### config.mk
export PLATFORM = ihp-sg13g2
export DESIGN_NAME = hept_stage_sequencer
export DESIGN_NICKNAME = d
export VERILOG_FILES = /design/src/rtl/hept_stage_sequencer.sv
export SDC_FILE = /design/constraint.sdc
export NUM_CORES = 1
export LEC_CHECK = 0
export BUFFER_PORTS_ARGS = -buffer_cell sg13g2_buf_2
export CORE_UTILIZATION = 50
export CTS_CLUSTER_SIZE = 5
export DETAILED_ROUTE_END_ITERATION = 16
export PLACE_DENSITY = 0.73
export SLEW_MARGIN = 10
export SYNTH_ARGS = -nofsm -noshare
export SYNTH_HDL_FRONTEND = slang
export SYNTH_SLANG_ARGS = --single-unit
### constraint.sdc
create_clock -name ap_clk -period 3.4 [get_ports ap_clk]
set_clock_uncertainty 0.2 [all_clocks]
set_input_delay 0.17 -clock ap_clk [delete_from_list [all_inputs] [get_ports ap_clk]]
set_output_delay 0.17 -clock ap_clk [all_outputs]
set_load 0.005 [all_outputs]
### src/rtl/hept_stage_sequencer.sv
// ---------------------------------------------------------------------------
// hept_stage_sequencer
//
// Runs the three HEPT attention stages (transpose_qk, pairwise_dist_sq_rbf,
// mask_and_normalize) once per head, for N_HEADS heads. Both sides use
// ap_ctrl_hs handshakes. The block also keeps busy-cycle profiling counters
// and a per-invocation watchdog, so a hung stage ends the run with err set
// instead of stalling the kernel.
//
// Ports:
//   ap_clk, ap_rst      clock; synchronous active-high reset
//   ap_start            run request (sampled only in IDLE)
//   ap_done, ap_ready   one-cycle pulse at the end of a run
//   ap_idle             high only while IDLE
//   s_start[2:0]        per-stage ap_start (bit k = stage k)
//   s_ready[2:0]        per-stage ap_ready
//   s_done[2:0]         per-stage ap_done
//   head_idx            head currently (or last) processed
//   err                 watchdog fired during the last run
//   cyc_total           busy cycles of the current/last run (saturating)
//   stage_cyc           per-stage busy cycles, slice k = stage k (saturating)
//   dbg_state           FSM state, for debug and checkers
//
// Handshake: s_start[k] is a level request held until the stage reports
// s_ready[k] or s_done[k] in the same cycle; only bit k of s_ready/s_done is
// observed, and only while a stage is in flight (ISSUE or WAIT). s_done[k]
// completes the stage whether or not s_ready[k] was seen first.
// ---------------------------------------------------------------------------
module hept_stage_sequencer #(
    parameter int N_HEADS = 2,
    parameter int CNT_W   = 32,
    parameter int TIMEOUT = 65535,
    localparam int HEAD_W = (N_HEADS > 1) ? $clog2(N_HEADS) : 1
) (
    input  logic                 ap_clk,
    input  logic                 ap_rst,
    input  logic                 ap_start,
    output logic                 ap_done,
    output logic                 ap_ready,
    output logic                 ap_idle,
    output logic [2:0]           s_start,
    input  logic [2:0]           s_ready,
    input  logic [2:0]           s_done,
    output logic [HEAD_W-1:0]    head_idx,
    output logic                 err,
    output logic [CNT_W-1:0]     cyc_total,
    output logic [3*CNT_W-1:0]   stage_cyc,
    output logic [1:0]           dbg_state
);

    // The watchdog counts 0..TIMEOUT-1 within one invocation; the cycle on
    // which it reads TIMEOUT-1 is the TIMEOUT-th busy cycle of that stage.
    localparam int WD_W = (TIMEOUT > 1) ? $clog2(TIMEOUT) : 1;
    localparam logic [WD_W-1:0]   WD_LAST   = WD_W'((TIMEOUT > 0) ? TIMEOUT - 1 : 0);
    localparam logic [HEAD_W-1:0] LAST_HEAD = HEAD_W'(N_HEADS - 1);

    typedef enum logic [1:0] {
        ST_IDLE  = 2'd0,
        ST_ISSUE = 2'd1,
        ST_WAIT  = 2'd2,
        ST_DONE  = 2'd3
    } state_t;

    state_t             r_state;
    logic [1:0]         r_k;
    logic [HEAD_W-1:0]  r_head;
    logic               r_err;
    logic               r_done;
    logic               r_idle;
    logic [2:0]         r_start;
    logic [CNT_W-1:0]   r_total;
    logic [CNT_W-1:0]   r_stage [3];
    logic [WD_W-1:0]    r_wd;

    logic               w_done_k;
    logic               w_ready_k;
    logic               w_timeout;

    assign w_done_k  = s_done[r_k];
    assign w_ready_k = s_ready[r_k];
    assign w_timeout = (TIMEOUT != 0) && (r_wd == WD_LAST);

    always_ff @(posedge ap_clk) begin
        if (ap_rst) begin
            r_state <= ST_IDLE;
            r_k     <= 2'd0;
            r_head  <= '0;
            r_err   <= 1'b0;
            r_done  <= 1'b0;
            r_idle  <= 1'b1;
            r_start <= 3'b000;
            r_total <= '0;
            for (int i = 0; i < 3; i++) begin
                r_stage[i] <= '0;
            end
            r_wd    <= '0;
        end else begin
            r_done <= 1'b0;
            case (r_state)
                ST_IDLE: begin
                    if (ap_start) begin
                        r_state <= ST_ISSUE;
                        r_k     <= 2'd0;
                        r_head  <= '0;
                        r_err   <= 1'b0;
                        r_idle  <= 1'b0;
                        r_start <= 3'b001;
                        r_total <= '0;
                        for (int i = 0; i < 3; i++) begin
                            r_stage[i] <= '0;
                        end
                        r_wd    <= '0;
                    end
                end

                ST_ISSUE, ST_WAIT: begin
                    // Every in-flight cycle is charged to the run and to stage k,
                    // including the cycle on which done or the timeout is seen.
                    if (r_total != '1) begin
                        r_total <= r_total + 1'b1;
                    end
                    if (r_stage[r_k] != '1) begin
                        r_stage[r_k] <= r_stage[r_k] + 1'b1;
                    end

                    if (w_done_k) begin
                        // Completion wins over a timeout on the same cycle.
                        r_wd <= '0;
                        if (r_k != 2'd2) begin
                            r_k     <= r_k + 2'd1;
                            r_state <= ST_ISSUE;
                            r_start <= (r_k == 2'd0) ? 3'b010 : 3'b100;
                        end else if (r_head != LAST_HEAD) begin
                            r_head  <= r_head + 1'b1;
                            r_k     <= 2'd0;
                            r_state <= ST_ISSUE;
                            r_start <= 3'b001;
                        end else begin
                            r_state <= ST_DONE;
                            r_start <= 3'b000;
                            r_done  <= 1'b1;
                        end
                    end else if (w_timeout) begin
                        // Abandon the run; the hung stage is left as it is.
                        r_err   <= 1'b1;
                        r_state <= ST_DONE;
                        r_start <= 3'b000;
                        r_done  <= 1'b1;
                    end else begin
                        r_wd <= r_wd + 1'b1;
                        if ((r_state == ST_ISSUE) && w_ready_k) begin
                            r_state <= ST_WAIT;
                            r_start <= 3'b000;
                        end
                    end
                end

                ST_DONE: begin
                    r_state <= ST_IDLE;
                    r_idle  <= 1'b1;
                end

                default: begin
                    r_state <= ST_IDLE;
                    r_idle  <= 1'b1;
                    r_start <= 3'b000;
                end
            endcase
        end
    end

    assign ap_done   = r_done;
    assign ap_ready  = r_done;
    assign ap_idle   = r_idle;
    assign s_start   = r_start;
    assign head_idx  = r_head;
    assign err       = r_err;
    assign cyc_total = r_total;
    assign stage_cyc = {r_stage[2], r_stage[1], r_stage[0]};
    assign dbg_state = r_state;

endmodule
==> reports/qor.yml, run 1 <==
status:
  outcome: "complete, but fails checks"
  violations: "max-fanout violations"
detailed_routing:
  wl_metal2_mm: 18.6
  drc: 0
  drt_iter0_markers: 376
  ant_nets: 0
  vias: 7691
  dr.pass1.iters: 4
  wl_metal3_mm: 15.0
  routed_wl_mm: 34.2
  routed-wl-metal4_um: 516
  viasPerCell: 5.79
  post_drt_wl_per_cell_um: 25.7
setup_path:
  cp_slowest_cell: "nand4_1"
  crit_family: "simple AND/OR/NAND/NOR gates"
  critPathRequiredTime_ps: 3430
  cp_cell_sequence: "buf_1 -> buf_1 -> mux4_1 -> nand3_1 -> nor3_1 -> nand4_1 -> nand3_1 -> buf_1 -> buf_1 -> nand3_1 -> o21ai_1"
  path_common_cell: "buf_1"
  max_stage_delay_ps: 370
  path_buf_inv: 4
  startpoint_type: "flip-flop"
  critPathKind: "reg2reg"
  end_kind: "flip-flop"
  cp_max_fo: 8
  worstPathArrival_ps: 3160
synth:
  synth.area.top_cells: "dfrbpq_1 52%, mux4_1 6.9%, nand3_1 6.5%"
  ys_seq_elements: 189
  synth.distinct_cells: 35
  ys_seq_area_share_pct: 52.4
  ys.warnings.count: 1
  syn_area_mm2: 0.0177
  synth_area_per_cell_um2: 18.9
  ys.flop_type: "dfrbpq_1"
  yosys.area.top_type: "dfrbpq_1"
  post-synth-top-area-fraction_pct: 52.4
  syn-instance-count: 934
cts:
  cts_root_buffer: "buf_8"
  clock_sinks: 189
  htreeDepth: 5
  cts_resized: 0
  numCtsBuffers: 49
  postCtsSetupRepairBufs: 0
  clk_path_buf_depth: 3
  clk_pin_slew_worst_paths_ps: 30
  cts_tree: "built"
  clk-insertion-delay-late_ps: 380
timing:
  rsz0062_at_grt: "no"
  final.min_clock_period_ps: 3130
  drv_fanout: 1
  hold_viol: 0
  fin_ws_ps: 274
  period_share_pct: 91.9
  worst_slew_margin_rel_pct: 81.0
  fin_hold_ws_ps: 88.2
  slew_viol_final: 0
  fin_setup_tns_ps: 0
  max_freq_ghz: 0.320
  setup_violations: 0
  worst_pin_slew_ps: 475
global_route:
  antenna_found_initial: 0
  grt_pass1_wl_mm: 53.5
  grt_use_total_pct: 9.19
  overflow: 0
  grt_max_degree: 17
  grt_pass1_vias: 7977
finish:
  fin_nets: 1336
  regArea_mm2: 0.00926
  finish.utilization_pct: 61.8
  multi_input_area_mm2: 0.00726
  syn2layout_area_growth_pct: 21.7
  drive_gt1_share_pct: 15.7
  fillers: 1759
  diodes: 0
place:
  dpl.hpwl_mm: 26.4
  gp_congestion: 0.539
  io_buffer_count: 146
  post-place-ws_ps: 332
floorplanning:
  pin_count: 147
  core_region_area_mm2: 0.0348
  row_count: 49
  die-area_mm2: 0.0497
  taps: 0
  fp.dieH_um: 223
  die_x_um: 223
  initial_core_util_pct: 50.8
flow_run:
  max_cap_violations: 0
min_path:
  hold_class: "reg2reg"
  min-delay-start: "r_stage[3][28]$_DFFE_PP_"
power_and_ir_drop:
  peakVddDrop_mv: 5.10
  power_density_mw_per_mm2: 251
  leakagePower_nw: 950
[repair_timing]
action,4_1_cts,5_1_grt
endpoints found under the hold margin,15,0
hold buffers,4,0
endpoints found under the setup margin,0,0
[report_power, final]
group | switching (W) | internal, W | total (W)
Clock | 0.000687 | 0.00140 | 0.00209
Sequential | 0.0000136 | 0.00303 | 0.00304
Combinational | 0.000145 | 0.000117 | 0.000262
Total | 0.000847 | 0.00455 | 0.00539
[cell usage after synthesis, types with 12 or more instances]
library cell	count
dfrbpq_1	189
nand3_1	126
o21ai_1	109
nand2_1	83
nor2_1	58
buf_1	35
xor2_1	35
mux4_1	32
xnor2_1	32
nand2b_1	29
a21oi_1	27
nand4_1	25
buf_8	19
and2_1	15
inv_1	15
and3_1	12
buf_4	12
nor3_1	12
[per-stage QoR]
stage / instances / area [µm²] / power [W]
floorplan: 1122 / 19000 / 0.00329
global placement: 1272 / 19900 / 0.00332
detailed placement: 1272 / 19900 / 0.00333
CTS: 1328 / 21500 / 0.00541
global route: 1328 / 21500 / 0.00553
finish: 1328 / 21500 / 0.00539
[path summary, 6_finish.rpt]
kind / end / slack [ps] / cells after the start
worst max-delay path: r_stage[1][2]$_SDFFCE_PN0P_ / 270 / 11
worst min-delay path: r_stage[3][28]$_DFFE_PP_ / 90 / 2
worst max register to register: r_stage[1][2]$_SDFFCE_PN0P_ / 270 / 11
worst min register to register: r_stage[3][28]$_DFFE_PP_ / 90 / 2
[worst register-to-register path: cells and delay by family (launching register included)]
kind                   cells  stage delay [ps]
DFF                        1              270
and+or+nand+nor            5             1270
buffers and inverters      4             1010
muxes                      1              200
AOI/OAI and AO/OA          1               60
[cell type report]
class,count,area share [%]
clock buffer,49,7.00
clock inverter,3,0.0760
inverter,15,0.380
multi-input combinational,651,33.8
sequential,189,43.1
tie,189,6.38
timing repair buffer,232,9.31
[cells by family after synthesis]
kind of cell	after synthesis	synth area share (%)
AND/OR/NAND/NOR	399	20.2
AO/OA/AOI/OAI	143	7.43
multiplexers	42	7.93
XOR/XNOR	67	5.50
buffers and inverters	93	6.45
flip-flops	189	52.4
other	1	0.0411
[per-layer routing]
metal / GRT usage [%] / share of wire, % / vias to the layer above
Metal1: - / - / 4060
Metal2: 23.3 / 54 / 3500
Metal3: 14.4 / 44 / 129
Metal4: 0.0177 / 1.5 / 2
Metal5: 0 / 0.026 / -
[state kept, by name (all words and copies together) (netlist names), named ones only]
| signal | cells |
|---|---|
| r_stage | 128 |
| cyc_total | 32 |
| r_wd | 16 |
| s_start | 3 |
| dbg_state | 2 |
| r_k | 2 |
| ap_done | 1 |
| ap_idle | 1 |
| err | 1 |
| head_idx | 1 |
[layout by cell type, fill, tap and decap left out, drive strengths merged, types with 25 or more instances in the layout]
| cell type | count |
|---|---|
| nand2b | 29 |
| tiehi | 189 |
| buf | 277 |
| mux4 | 32 |
| o21ai | 109 |
| dfrbpq | 189 |
| nor2 | 59 |
| nand4 | 25 |
| a21oi | 27 |
| xnor2 | 32 |
| nand3 | 126 |
| xor2 | 35 |
| nand2 | 84 |
(Power assumes the default switching activity.)
==> run 2, diff against run 1 <==
--- a/config.mk
+++ b/config.mk
@@ -5,11 +5,13 @@
 export SDC_FILE = /design/constraint.sdc
 export NUM_CORES = 1
 export LEC_CHECK = 0
-export BUFFER_PORTS_ARGS = -buffer_cell sg13g2_buf_2
+export BUFFER_PORTS_ARGS = -buffer_cell sg13g2_buf_4
+export CORE_ASPECT_RATIO = 1.75
 export CORE_UTILIZATION = 50
 export CTS_CLUSTER_SIZE = 5
 export DETAILED_ROUTE_END_ITERATION = 16
 export PLACE_DENSITY = 0.73
+export SETUP_SLACK_MARGIN = 0.5
 export SLEW_MARGIN = 10
 export SYNTH_ARGS = -nofsm -noshare
 export SYNTH_HDL_FRONTEND = slang
==> reports/qor.yml, run 2 (synthesis results as in run 1) <==
detailed_routing:
  vias: 7828
  drc: 0
  drt_iter0_markers: 438
  routed-wl-metal4_mm: 1.39
  routed_wl_mm: 35.3
  post_drt_wl_per_cell_um: 26.5
  viasPerCell: 5.88
  wl_metal2_mm: 19.8
  wl_metal3_mm: 14.1
  dr.pass1.iters: 4
  ant_nets: 0
floorplanning:
  die-area_mm2: 0.0502
  fp.dieH_um: 284
  taps: 0
  row_count: 65
  die_x_um: 177
  initial_core_util_pct: 50.8
  core_region_area_mm2: 0.0348
  pin_count: 147
cts:
  cts_root_buffer: "buf_8"
  clk-insertion-delay-late_ps: 380
  htreeDepth: 5
  cts_tree: "built"
  clk_pin_slew_worst_paths_ps: 30
  numCtsBuffers: 49
  clk_path_buf_depth: 3
  clock_sinks: 189
finish:
  fin_nets: 1339
  finish.utilization_pct: 64.3
  fillers: 1744
  largest_reg_flops: 128
  diodes: 0
  top_register: "r_stage"
  final_common_cell: "tiehi"
  layout_common_cells: "189 x tiehi, 187 x dfrbpq_1, 150 x buf_4"
  syn2layout_area_growth_pct: 26.5
  drive_gt1_share_pct: 16.3
global_route:
  grt_use_total_pct: 9.49
  grt_pass1_wl_mm: 54.7
  overflow: 0
  antenna_found_initial: 0
  grt_max_degree: 17
  grt_pass1_vias: 7663
power_and_ir_drop:
  leakagePower_nw: 915
  power_density_mw_per_mm2: 242
  peakVddDrop_mv: 14.0
flow_run:
  max_cap_violations: 0
timing:
  setup_violations: 0
  fin_ws_ps: 745
  fin_setup_tns_ps: 0
  worst_pin_slew_ps: 372
  worst_slew_margin_rel_pct: 85.2
  rsz0062_at_grt: "no"
  period_share_pct: 78.1
  hold_viol: 0
  slew_viol_final: 0
  drv_fanout: 1
  final.min_clock_period_ps: 2650
  max_freq_ghz: 0.377
setup_path:
  critPathRequiredTime_ps: 3430
  cp_max_fo: 8
  critPathKind: "reg2reg"
  worstPathArrival_ps: 2680
  startpoint_type: "flip-flop"
  end_kind: "flip-flop"
  r2r_setup_slack_ps: 750
min_path:
  hold_class: "reg2reg"
place:
  dpl.hpwl_mm: 27.4
  io_buffer_count: 146
  gp_congestion: 0.540
  post-place-ws_ps: 392
status:
  outcome: "complete, but fails checks"
  violations: "max-fanout violations"
## run 2: cell types whose count changed in the layout (fill, tap and decap cells not counted), sizes merged
cell and delta:
buf +2, dlygate4sd3 +1
## run 2: critical path, cell delays in order, from the launching register on
cell      delay, ps
dfrbpq_2        270
buf_4           210
buf_2           170
mux4_1          240
nand4_1         210
nor4_2          220
nand4_1         170
buf_4           120
nand3_1          90
buf_1           220
buf_1           200
nand3_1         130
o21ai_1          70
## run 2: power breakdown
part / switching (W) / total, W / internal (W)
logic: 0.000145 / 0.000269 / 0.000124
registers: 0.0000153 / 0.00305 / 0.00303
clock network: 0.000691 / 0.00209 / 0.00140
## run 2: per-layer routing
layer / global-route usage [%] / share of wire [%]
Metal2: 25.8 / 56
Metal3: 13.4 / 40
Metal4: 0.0440 / 3.9
Metal5: 0 / 0
## run 2: path summary, 6_finish.rpt
| check | start | to | depth (start not counted) |
|---|---|---|---|
| hold / removal | r_stage[3][15]$_DFFE_PP_ | r_stage[3][15]$_DFFE_PP_ | 2 |
| hold reg to reg | r_stage[3][15]$_DFFE_PP_ | r_stage[3][15]$_DFFE_PP_ | 2 |
| setup / recovery | flip-flop | r_stage[2][0]$_SDFFCE_PN0P_ | 12 |
| setup reg to reg | flip-flop | r_stage[2][0]$_SDFFCE_PN0P_ | 12 |
## run 2: final cells by class
type | count | area [µm²] | area share, %
repair buffers | 235 | 2860 | 12.8
clock inverters | 3 | 16.3 | 0.0731
multi-input cells | 651 | 7260 | 32.5
tie cells | 189 | 1370 | 6.14
inverters | 15 | 81.6 | 0.365
flip-flops and latches | 189 | 9260 | 41.4
clock buffers | 49 | 1500 | 6.73
## run 2: what timing repair did
item,CTS,global route
hold buffers,5,0
endpoints found under the hold margin,26,0
endpoints found under the setup margin,71,69
setup buffers,2,2
pin swaps,2,1
resized for setup,0,4
## run 2: per-stage QoR
step / instances / instance area, µm² / hold slack (ps) / power [W]
5_1_grt: 1331 / 22400 / 81.5 / 0.00555
2_1_floorplan: 1122 / 19000 / 62.5 / 0.00329
4_1_cts: 1329 / 22300 / 67.3 / 0.00543
3_5_place_dp: 1270 / 20700 / 79.6 / 0.00333
3_3_place_gp: 1270 / 20700 / 72.4 / 0.00333
6_report: 1331 / 22400 / 87.2 / 0.00541
==> run 3, diff against run 2 <==
==> constraint.sdc (replaced) <==
create_clock -name ap_clk -period 2.65 [get_ports ap_clk]
set_clock_uncertainty 0.2 [all_clocks]
set_input_delay 0.1325 -clock ap_clk [delete_from_list [all_inputs] [get_ports ap_clk]]
set_output_delay 0.1325 -clock ap_clk [all_outputs]
set_load 0.005 [all_outputs]
==> reports/qor.yml, run 3 (synthesis results as in run 1) <==
finish:
  diodes: 0
  top_register: "r_stage"
  final_cell_area_mm2: 0.0241
  largest_reg_flops: 128
  layout_common_cells: "189 x tiehi, 187 x dfrbpq_1, 152 x buf_4"
  final_cells: 1419
  fin_nets: 1427
  final_common_cell: "tiehi"
  syn2layout_area_growth_pct: 36.5
  drive_gt1_share_pct: 21.1
detailed_routing:
  routed_wl_mm: 38.1
  post_drt_wl_per_cell_um: 26.8
  dr.pass1.iters: 4
  ant_nets: 0
  wl_metal3_mm: 14.6
  routed-wl-metal4_mm: 1.70
  vias: 8253
  drt_iter0_markers: 452
  drc: 0
  viasPerCell: 5.82
  wl_metal2_mm: 21.8
  top_layer: "Metal4"
min_path:
  hold_class: "in2reg"
timing:
  fin_ws_ps: 441
  setup_violations: 0
  slew_viol_final: 0
  rsz0062_at_grt: "yes"
  period_share_pct: 83.4
  hold_viol: 0
  drv_fanout: 1
  worst_pin_slew_ps: 462
  fin_setup_tns_ps: 0
  worst_slew_margin_rel_pct: 81.6
  final.min_clock_period_ps: 2210
  max_freq_ghz: 0.453
global_route:
  grt_use_total_pct: 9.64
  grt_max_degree: 17
  grt_pass1_vias: 7825
  grt_pass1_wl_mm: 55.5
  antenna_found_initial: 0
  overflow: 0
cts:
  clk-insertion-delay-late_ps: 380
  clk_pin_slew_worst_paths_ps: 30
  clock_sinks: 189
  cts_tree: "built"
  numCtsBuffers: 49
  htreeDepth: 5
  cts_root_buffer: "buf_8"
  clk_path_buf_depth: 3
place:
  dpl.hpwl_mm: 28.2
  place_area_mm2: 0.0211
  gp_congestion: 0.537
  io_buffer_count: 146
  dp_cells: 1295
  post-place-ws_ps: 83.0
power_and_ir_drop:
  leakagePower_nw: 845
  power_density_mw_per_mm2: 291
  peakVddDrop_mv: 7.70
setup_path:
  cp_max_fo: 8
  critPathRequiredTime_ps: 2680
  end_kind: "flip-flop"
  startpoint_type: "flip-flop"
  critPathKind: "reg2reg"
  worstPathArrival_ps: 2240
floorplanning:
  fp.dieH_um: 284
  taps: 0
  core_region_area_mm2: 0.0348
  row_count: 65
  initial_core_util_pct: 50.8
  pin_count: 147
  die-area_mm2: 0.0502
  die_x_um: 177
status:
  outcome: "complete, but fails checks"
  violations: "max-fanout violations"
flow_run:
  max_cap_violations: 0
[run 3: changes by cell type in the layout (fill, tap and decap cells not counted), sizes merged]
cell         previous run  this run
dlygate4sd3             5         4
buf                   279       368
[run 3: worst paths after layout]
path,from,endpoint,slack (ps),cells after the start
min,s_ready[0],dbg_state[1]$_SDFFE_PP0P_,60,6
max,flip-flop,r_stage[3][25]$_DFFE_PP_,440,14
max reg2reg,flip-flop,r_stage[3][25]$_DFFE_PP_,440,14
min reg2reg,r_stage[3][27]$_DFFE_PP_,r_stage[3][27]$_DFFE_PP_,80,2
[run 3: area by class of cell]
| class | count | area, µm² |
|---|---|---|
| fill | 1627 | 10700 |
| sequential | 189 | 9260 |
| multi-input combinational | 651 | 7310 |
| timing repair buffer | 323 | 4570 |
| clock buffer | 49 | 1500 |
| tie | 189 | 1370 |
| inverter | 15 | 81.6 |
| clock inverter | 3 | 16.3 |
[run 3: power breakdown]
part	total [W]	switching (W)	internal, W
logic	0.000425	0.000207	0.000218
clock network	0.00268	0.000886	0.00179
registers	0.00391	0.0000192	0.00389
total	0.00701	0.00111	0.00590
[run 3: layer usage]
layer | vias to the layer above | GRT usage (%)
Metal1 | 4250 | -
Metal5 | - | 0
Metal4 | 0 | 0.0969
Metal3 | 248 | 13.4
Metal2 | 3755 | 26.4
[run 3: metrics by stage]
step	hold slack (ps)	util, %	power (W)
after global routing	59.3	69.3	0.00720
final	55.6	69.3	0.00701
after floorplan	46.4	-	0.00422
after global placement	70.6	60.6	0.00430
after CTS	27.3	66.0	0.00699
after detailed placement	76.7	60.6	0.00431
[run 3: timing repair]
action | CTS | global route
setup buffers | 23 | 45
gates cloned | 0 | 0
endpoints found under the setup margin | 128 | 125
hold buffers | 4 | 0
pin swaps | 9 | 31
endpoints found under the hold margin | 31 | 0
resized for setup | 24 | 97
[run 3: critical path, stage by stage (launching register included)]
cell	delay [ps]
dfrbpq_2	210
buf_8	90
buf_16	80
buf_4	80
mux4_1	250
nand4_1	160
nor3_2	160
nand4_1	170
buf_1	110
buf_2	80
nand2_2	80
buf_8	120
buf_4	120
nand2_1	80
o21ai_1	70
